File: config.mk
export PLATFORM = ihp-sg13g2
export DESIGN_NAME = edgcol_dispatcher
export DESIGN_NICKNAME = d
export VERILOG_FILES = /design/src/rtl/edgcol_dispatcher.sv
export SDC_FILE = /design/constraint.sdc
export NUM_CORES = 2
export LEC_CHECK = 0
export ABC_AREA = 1
export BUFFER_PORTS_ARGS = -buffer_cell sg13g2_buf_4
export CORE_AREA = 24 24 588 591
export DETAILED_ROUTE_END_ITERATION = 7
export DIE_AREA = 0 0 612 615
export PLACE_DENSITY = 0.62
export SYNTH_ARGS = -nofsm -noshare
export SYNTH_HDL_FRONTEND = slang
export SYNTH_SLANG_ARGS = --single-unit
File: constraint.sdc
create_clock -name clk -period 3.6 [get_ports clk]
set_input_delay 0.72 -clock clk [delete_from_list [all_inputs] [get_ports clk]]
set_output_delay 0.72 -clock clk [all_outputs]
set_load 0.01 [all_outputs]
File: src/rtl/edgcol_dispatcher.sv
// edgcol_dispatcher: stages edge coordinates, queues submitted edges, spreads them over
// NUM_ENGINES ap_start/ap_done collision engines and returns results strictly in submit order.
`default_nettype none

module edgcol_dispatcher #(
    parameter int DATA_WIDTH   = 32,
    parameter int COORD_COUNT  = 6,
    parameter int RESULT_WIDTH = 64,
    parameter int NUM_ENGINES  = 2,
    parameter int QUEUE_DEPTH  = 4,
    parameter int TAG_WIDTH    = 3
) (
    input  logic                                      clk,
    input  logic                                      rst,
    input  logic                                      coordWrEna,
    input  logic [2:0]                                coordWrAddr,
    input  logic [DATA_WIDTH-1:0]                     coordWrData,
    input  logic                                      submitValid,
    output logic                                      submitReady,
    output logic [NUM_ENGINES-1:0]                    engStart,
    output logic [NUM_ENGINES*COORD_COUNT*DATA_WIDTH-1:0] engEdge,
    input  logic [NUM_ENGINES-1:0]                    engDone,
    input  logic [NUM_ENGINES*RESULT_WIDTH-1:0]       engResult,
    output logic                                      resValid,
    input  logic                                      resReady,
    output logic [RESULT_WIDTH-1:0]                   resData,
    output logic [TAG_WIDTH-1:0]                      resTag,
    output logic [$clog2(QUEUE_DEPTH):0]              queueCount,
    output logic                                      busy
);

    localparam int EW  = COORD_COUNT * DATA_WIDTH;
    localparam int CW  = $clog2(QUEUE_DEPTH) + 1;
    localparam int PW  = $clog2(QUEUE_DEPTH);
    localparam int EIW = (NUM_ENGINES > 1) ? $clog2(NUM_ENGINES) : 1;

    typedef enum logic [1:0] {
        S_IDLE = 2'd0,
        S_BUSY = 2'd1,
        S_HOLD = 2'd2
    } eng_state_t;

    // Staging registers and their flattened snapshot (coordinate 0 in the LSBs)
    logic [DATA_WIDTH-1:0] r_stage [COORD_COUNT];
    logic [EW-1:0]         w_stage_flat;

    // Submit queue
    logic [EW-1:0]        r_q_edge [QUEUE_DEPTH];
    logic [TAG_WIDTH-1:0] r_q_tag  [QUEUE_DEPTH];
    logic [PW-1:0]        r_head;
    logic [PW-1:0]        r_tail;
    logic [CW-1:0]        r_count;
    logic [CW-1:0]        w_count_next;
    logic [TAG_WIDTH-1:0] r_seq_tag;
    logic [TAG_WIDTH-1:0] r_ret_tag;
    logic                 r_busy;

    // Engine slots
    eng_state_t            r_state  [NUM_ENGINES];
    logic [EW-1:0]         r_edge   [NUM_ENGINES];
    logic [TAG_WIDTH-1:0]  r_tag    [NUM_ENGINES];
    logic [RESULT_WIDTH-1:0] r_result [NUM_ENGINES];
    logic [NUM_ENGINES-1:0] r_start;

    logic [NUM_ENGINES-1:0] w_idle;
    logic [NUM_ENGINES-1:0] w_ret_hit;
    logic [NUM_ENGINES-1:0] w_active_next;
    logic [EIW-1:0]         w_disp_idx;
    logic [EIW-1:0]         w_ret_idx;
    logic                   w_push;
    logic                   w_pop;
    logic                   w_ret_fire;
    logic                   w_busy_next;

    always_comb begin
        w_stage_flat = '0;
        for (int c = 0; c < COORD_COUNT; c++) begin
            w_stage_flat[c*DATA_WIDTH +: DATA_WIDTH] = r_stage[c];
        end
    end

    assign submitReady = (r_count != CW'(QUEUE_DEPTH));
    assign w_push      = submitValid && submitReady;
    assign w_pop       = (r_count != '0) && (|w_idle);

    // Lowest-index IDLE engine gets the dispatch; the in-order match gets the return port
    always_comb begin
        w_idle     = '0;
        w_ret_hit  = '0;
        w_disp_idx = '0;
        w_ret_idx  = '0;
        for (int i = 0; i < NUM_ENGINES; i++) begin
            w_idle[i]    = (r_state[i] == S_IDLE);
            w_ret_hit[i] = (r_state[i] == S_HOLD) && (r_tag[i] == r_ret_tag);
        end
        for (int i = NUM_ENGINES - 1; i >= 0; i--) begin
            if (w_idle[i]) begin
                w_disp_idx = EIW'(i);
            end
            if (w_ret_hit[i]) begin
                w_ret_idx = EIW'(i);
            end
        end
    end

    assign resValid   = |w_ret_hit;
    assign resData    = r_result[w_ret_idx];
    assign resTag     = r_tag[w_ret_idx];
    assign w_ret_fire = resValid && resReady;

    // Next-cycle occupancy, so busy reflects the state it is registered alongside
    always_comb begin
        w_active_next = '0;
        for (int i = 0; i < NUM_ENGINES; i++) begin
            case (r_state[i])
                S_IDLE:  w_active_next[i] = w_pop && (w_disp_idx == EIW'(i));
                S_BUSY:  w_active_next[i] = 1'b1;
                S_HOLD:  w_active_next[i] = !(w_ret_fire && (w_ret_idx == EIW'(i)));
                default: w_active_next[i] = 1'b0;
            endcase
        end
        w_count_next = r_count + CW'(w_push) - CW'(w_pop);
        w_busy_next  = (w_count_next != '0) || (|w_active_next);
    end

    // Addresses at or beyond COORD_COUNT simply never match an index
    always_ff @(posedge clk) begin
        if (rst) begin
            for (int c = 0; c < COORD_COUNT; c++) begin
                r_stage[c] <= '0;
            end
        end else begin
            for (int c = 0; c < COORD_COUNT; c++) begin
                if (coordWrEna && (coordWrAddr == 3'(c))) begin
                    r_stage[c] <= coordWrData;
                end
            end
        end
    end

    always_ff @(posedge clk) begin
        if (rst) begin
            for (int q = 0; q < QUEUE_DEPTH; q++) begin
                r_q_edge[q] <= '0;
                r_q_tag[q]  <= '0;
            end
            r_head    <= '0;
            r_tail    <= '0;
            r_count   <= '0;
            r_seq_tag <= '0;
            r_ret_tag <= '0;
            r_busy    <= 1'b0;
        end else begin
            if (w_push) begin
                r_q_edge[r_tail] <= w_stage_flat;
                r_q_tag[r_tail]  <= r_seq_tag;
                r_tail           <= r_tail + 1'b1;
                r_seq_tag        <= r_seq_tag + 1'b1;
            end
            if (w_pop) begin
                r_head <= r_head + 1'b1;
            end
            if (w_ret_fire) begin
                r_ret_tag <= r_ret_tag + 1'b1;
            end
            r_count <= w_count_next;
            r_busy  <= w_busy_next;
        end
    end

    always_ff @(posedge clk) begin
        if (rst) begin
            r_start <= '0;
            for (int i = 0; i < NUM_ENGINES; i++) begin
                r_state[i]  <= S_IDLE;
                r_edge[i]   <= '0;
                r_tag[i]    <= '0;
                r_result[i] <= '0;
            end
        end else begin
            for (int i = 0; i < NUM_ENGINES; i++) begin
                case (r_state[i])
                    S_IDLE: begin
                        if (w_pop && (w_disp_idx == EIW'(i))) begin
                            r_edge[i]  <= r_q_edge[r_head];
                            r_tag[i]   <= r_q_tag[r_head];
                            r_start[i] <= 1'b1;
                            r_state[i] <= S_BUSY;
                        end
                    end
                    S_BUSY: begin
                        if (engDone[i]) begin
                            r_result[i] <= engResult[i*RESULT_WIDTH +: RESULT_WIDTH];
                            r_start[i]  <= 1'b0;
                            r_state[i]  <= S_HOLD;
                        end
                    end
                    S_HOLD: begin
                        if (w_ret_fire && (w_ret_idx == EIW'(i))) begin
                            r_state[i] <= S_IDLE;
                        end
                    end
                    default: begin
                        r_start[i] <= 1'b0;
                        r_state[i] <= S_IDLE;
                    end
                endcase
            end
        end
    end

    assign engStart   = r_start;
    assign queueCount = r_count;
    assign busy       = r_busy;

    for (genvar g = 0; g < NUM_ENGINES; g++) begin : g_eng_out
        assign engEdge[g*EW +: EW] = r_edge[g];
    end

endmodule

`default_nettype wire

; ---- Yosys cells after proc, flatten, opt, wreduce, memory -nomap -nowiden
; Memory sizes are Yosys's and may differ from the RTL's. A register that Yosys moved wholly into a read port is not among the register bits.
; Index checks and enable logic that the tools add are counted.
[word_totals]
out_inout_bits = 459
n_memories = 7
ramBits = 1494
reg_bits = 16
[op_classes]
muxes = 95
n_reduce_logical = 32
eq_ne = 16
bitwise = 24
addsub = 6
[memory_table]
columns = name, words, word_bits, rd, rd_clocked_by_memory_dff, write_ports, line
row1 = r_q_edge, 4, 192, 1, 1, 4, 48  ; logic [EW-1:0] r_q_edge [QUEUE_DEPTH];
row2 = r_edge, 2, 192, 2, 0, 2, 60  ; logic [EW-1:0] r_edge [NUM_ENGINES];
row3 = r_stage, 6, 32, 6, 0, 6, 44  ; logic [DATA_WIDTH-1:0] r_stage [COORD_COUNT];
row4 = r_result, 2, 64, 1, 0, 2, 62  ; logic [RESULT_WIDTH-1:0] r_result [NUM_ENGINES];
row5 = r_q_tag, 4, 3, 1, 1, 4, 49  ; logic [TAG_WIDTH-1:0] r_q_tag [QUEUE_DEPTH];
row6 = r_tag, 2, 3, 3, 0, 2, 61  ; logic [TAG_WIDTH-1:0] r_tag [NUM_ENGINES];
row7 = 1 more memories, --, --, --, --, --, --
[ops]
columns = operator, count
row1 = 192-bit 2-to-1 mux, 3
row2 = 32-bit 2-to-1 mux, 6
row3 = 192-bit OR reduction, 1
row4 = 64-bit 2-to-1 mux, 2
row5 = 1-bit 2-to-1 mux, 63
row6 = 2-bit 2-to-1 mux, 14
row7 = 1-bit bitwise OR, 20
row8 = 1-bit logical AND, 15
row9 = 1-bit one-hot mux with 3 select lines, 4
row10 = 3-bit 2-to-1 mux, 3
row11 = 3-bit OR reduction, 3
row12 = 3-bit by 1-bit adder with 3-bit output (second input constant), 2
row13 = 3-bit by 2-bit == test with 1-bit output (second input constant), 2
row14 = 3-bit == test, 2
row15 = 3-bit == test (second input constant), 2
row16 = 3-bit AND reduction, 2
row17 = 3-bit nonzero test, 2
row18 = 2-bit OR reduction, 3
row19 = 2-bit by 1-bit adder with 2-bit output (second input constant), 2
row20 = 2-bit by 1-bit == test with 1-bit output (second input constant), 2
row21 = 2-bit == test (second input constant), 2
row22 = 2-bit zero test, 2
row23 = 2-bit by 1-bit inequality test with 1-bit output (second input constant), 2
row24 = 2-bit inequality test (second input constant), 2
row25 = 8 further kinds, 12

; ---- Logic depth before layout (Yosys ltp)
[logic_depth]
ltp_word = 13
depth_mapped = 13
ltp_nobuf = 12

; ---- Worst setup path after synthesis
; OpenSTA, ideal clock, no wires.
[synth_path]
path_kind = register to output
start = mem r_state[1][1] in the netlist's numbering
end = out resData[0]
setup_slack_ns = 1.965
path_buffers = 3
path_stages_with_launch = 9
arrival_ns = 0.915
required_ns = 2.880
path_cell_list = dfrbpq_1 > buf_8 > nor2b_1 > nand2_1 > nor2_2 > nand2_1 > buf_2 > buf_2 > o21ai_1
[synth_lines]
columns = element, line
row1 = "start, declared", 59  ; eng_state_t r_state [NUM_ENGINES];
row2 = "end, declared", 26  ; output logic [RESULT_WIDTH-1:0] resData,

==> reports/qor_table.md <==
| Group | Parameter | This run |
|:---|:---|:---|
| run status | Result of the run | finished with violations |
| run status | Violated checks | fanout limit |
| place | Post-placement cell count | 9,829 |
| clocking | Deepest clock path buffer count | 4 |
| yosys | Syn Inst Count | 7,460 |
| power | Reported leakage power | 11,000 nW |
| power | Total Power | 49.6 mW |
| yosys | Synthesis-stage register bit count | 1,512 |
| detailed routing | Wire length on Metal4 | 8790 um |
| floorplan | Count of standard-cell rows | 149 |
| detailed routing | Routed wire length | 292,000 um |
| global route | Number of global-route vias before repair | 56,400 |
| detailed routing | Remaining design rule violation count | 0 |
| global route | Maximum number of pins on one net before global-route repair | 17 |
| layout | Number of standard cells in the final layout excluding fillers | 10,100 |
| global route | Total routing resource utilization after global routing | 9.74% |
| yosys | Synthesized area | 126,000 um^2 |
| timing | Slew at the pin closest to its max-slew limit | 0.761 ns |
| clocking | PostCTS Resize Cnt | 0 |
| place | Quantity of I/O buffers inserted on ports | 628 |
| yosys | Proportion of synthesized chip area in sequential cells | 58.6% |
| clocking | Setup fix buffers added after clock tree synthesis | 0 |
| critical path | Req. time, crit path | 2.88 ns |
| critical path | Type of the setup path with the least slack | flip-flop to output port |
| critical path | Data arrival time of the worst path | 2.28 ns |
| detailed routing | Detailed-route vias per instance | 5.45 |
| layout | Net count of the finished layout | 10,200 |
| place | Gpl congestion | 0.607 |
| floorplan | Standard cell core area | 318,000 um^2 |
| floorplan | Initial standard-cell utilization of the core | 39.8% |
| power | Power density over the cells | 321 nW/um^2 |
| hold path | Worst Min Path Start | r_stage[4][11] |
| detailed routing | Detail Route Metal3 WL | 139,000 um |
| detailed routing | Detailed Routing Iterations Pass 1 | 5 |
| floorplan | Top-level I/O count | 629 |
| critical path | Critical path endpoint category | output port |
| place | Detailed placement HPWL | 230,000 um |
| floorplan | Overall die height | 615 um |
| detailed routing | Average wire per cell in the routed design | 29.0 um |
| detailed routing | Total vias in the final route | 54,900 |
| detailed routing | Post-route Metal2 wirelength | 143,000 um |
| layout | Number of filler instances in the final layout | 18,400 |
| yosys | Library cell occupying the most area in the post-synthesis netlist | sg13g2_dfrbpq_1 |
| power | Maximum vdd drop | 15,600 uV |
| hold path | Min-delay worst type | flip-flop to flip-flop |
| clocking | TritonCTS Sinks | 1,512 |
| clocking | Hold buffers post-CTS | 0 |
| yosys | Avg Synthesized Cell Area | 16.9 um^2 |
| global route | Sum of overflow across all layers after global routing | 0 |
| clocking | Worst-skew pair later-pin latency | 0.45 ns |
| critical path | Sort of element at the start of the critical path | flip-flop |
| yosys | Yosys Warn Count | 1 |
| clocking | H-tree depth reported by CTS | 5 |
| timing | Final hold slack | 0.285 ns |
| timing | Final-report setup violation count | 0 |
| clocking | Clock transition at path regs | 0.02 ns |
| clocking | Cell at the root of the clock tree | sg13g2_buf_16 |
| yosys | Number of distinct library cells after synthesis | 28 |
| critical path | Start point of the critical path | r_state[1][1] |
| timing | Number of max-fanout violations in the final report | 2 |
| yosys | Top area cells in the synthesized netlist | sg13g2_dfrbpq_1 59%, sg13g2_o21ai_1 15%, sg13g2_nand2_1 6.9% |
| timing | Number of endpoints with negative hold slack in the final report | 0 |
| timing | Setup repair after global routing missed its margin | no |
| layout | Area of all placed cells without fillers | 155,000 um^2 |
| timing | Max-slew violation count | 0 |
| detailed routing | Post-DRT Antenna Nets | 0 |
| timing | Worst max-slew margin expressed relative to the limit | 69.7% |
| floorplan | Floorplan die area | 376,000 um^2 |
| clocking | Clock buffer count from CTS | 238 |
| global route | Number of antenna violations at the first check in global routing | 2 |
| floorplan | Die Wd | 612 um |
| global route | Global-route wire length before repair | 428,000 um |
| timing | Sum Neg Setup Slack | 0 ns |
| timing | Achievable frequency | 0.333 GHz |
| job | Number of violations of the max-capacitance limit | 0 |
| layout | Share of post-route cells with drive strength above 1 | 13.1% |
| timing | Share of the clock period used by the worst path after layout | 83.4% |
| floorplan | Tapcells | 0 |
| place | Placed Area | 144,000 um^2 |
| critical path | Biggest fanout along the worst timing path | 8 |
| layout | Area delta synth->final | 22.3% |
| detailed routing | Initial drt markers | 2,648 |
| clocking | TritonCTS clock tree | built |
| yosys | Area share of the leading cell type in the synthesized netlist | 58.6% |
| timing | Tmin final | 3.00 ns |
| timing | Worst-case clock skew | 0.0114 ns |
==> metrics by stage <==
stage | util, % | setup slack, ns
after floorplan | - | 1.97
after global placement | 45.2 | 0.973
after detailed placement | 45.2 | 0.903
after CTS | 48.7 | 0.468
after global routing | 48.7 | 0.336
final | 48.7 | 0.598
==> worst max-delay path, cell delays in order (launching register included) <==
cell	delay [ns]
sg13g2_dfrbpq_1	0.22
sg13g2_nor2b_1	0.15
sg13g2_nand2_1	0.09
sg13g2_nor2_2	0.08
sg13g2_nand2_1	0.43
sg13g2_buf_1	0.26
sg13g2_buf_1	0.17
sg13g2_buf_1	0.17
sg13g2_o21ai_1	0.14
sg13g2_buf_4	0.14
==> power breakdown <==
part	total, mW	internal (mW)	switching, mW
Clock	14.9	9.74	5.13
Sequential	25.7	25.1	0.642
Combinational	8.94	3.16	5.78
==> final timing paths <==
path,endpoint,slack [ns],depth (start not counted)
worst max-delay path,resData[28],0.60,9
worst min-delay path,r_stage[4][11],0.29,2
worst max register to register,r_edge[0][276],1.31,9
worst min register to register,r_stage[4][11],0.29,2
==> logic make-up after synthesis <==
| kind of cell | count (synthesis) | share of synthesized area, % |
|---|---|---|
| mux | 1 | 0.0144 |
| simple gates | 2249 | 14.1 |
| buf+inv | 1331 | 10.2 |
| xor+xnor | 8 | 0.0919 |
| compound gates | 2358 | 16.9 |
| flops | 1512 | 58.6 |
| other cells | 1 | 0.00574 |
==> cell type report <==
type / count / area (um^2) / area share (%)
inverter: 775 / 4240 / 2.74
tie: 1512 / 11000 / 7.10
antenna: 3 / 16.3 / 0.0106
timing repair buffer: 1414 / 15000 / 9.70
sequential: 1512 / 74100 / 47.9
clock buffer: 241 / 10900 / 7.07
multi-input combinational: 4616 / 39400 / 25.5
==> synth_stat cells <==
master,number
sg13g2_buf_16,53
sg13g2_mux2_1,1
sg13g2_nand2b_1,2
sg13g2_tiehi,1
sg13g2_nor2b_2,1
sg13g2_and2_1,2
sg13g2_buf_8,105
sg13g2_nand4_1,1
sg13g2_xor2_1,2
sg13g2_dfrbpq_1,1512
sg13g2_buf_2,229
sg13g2_nor3_2,1
sg13g2_buf_4,71
sg13g2_inv_2,7
sg13g2_nand3_1,9
sg13g2_inv_4,1
sg13g2_nand2_1,1197
sg13g2_nor2_2,10
sg13g2_o21ai_1,2135
sg13g2_nand2_2,391
sg13g2_nor2_1,621
sg13g2_inv_1,767
sg13g2_a21oi_2,3
sg13g2_xnor2_1,6
sg13g2_nor2b_1,5
sg13g2_a21oi_1,220
sg13g2_nor3_1,9
sg13g2_buf_1,98
==> state kept, by name (all words and copies together), names as in the netlist, named ones only <==
register,count
r_tag,6
r_seq_tag,3
r_q_edge,768
r_state,4
r_stage,192
busy,1
r_tail,2
r_result,128
queueCount,3
r_head,2
r_edge,384
engStart,2
r_ret_tag,3
r_q_tag,12
==> cell usage in the layout (no fill, tap or decap), drive strengths merged, types with 2 or more instances in the layout <==
cell type,netlist,routed
xnor2,6,6
xor2,2,2
nand3,9,9
antennanp,0,3
o21ai,2135,2135
buf,556,1655
dfrbpq,1512,1512
nor2b,6,6
a21oi,223,223
nand2b,2,2
nor3,10,10
nand2,1588,1588
inv,775,775
tiehi,1,1512
nor2,631,631
and2,2,2
==> routing by layer <==
| metal | part of all wire, % | GRT usage [%] |
|---|---|---|
| Metal2 | 49 | 22.0 |
| Metal4 | 3.0 | 0.273 |
| Metal3 | 48 | 17.1 |
| Metal5 | 0.12 | 0.0159 |
(Power assumes the default switching activity.)
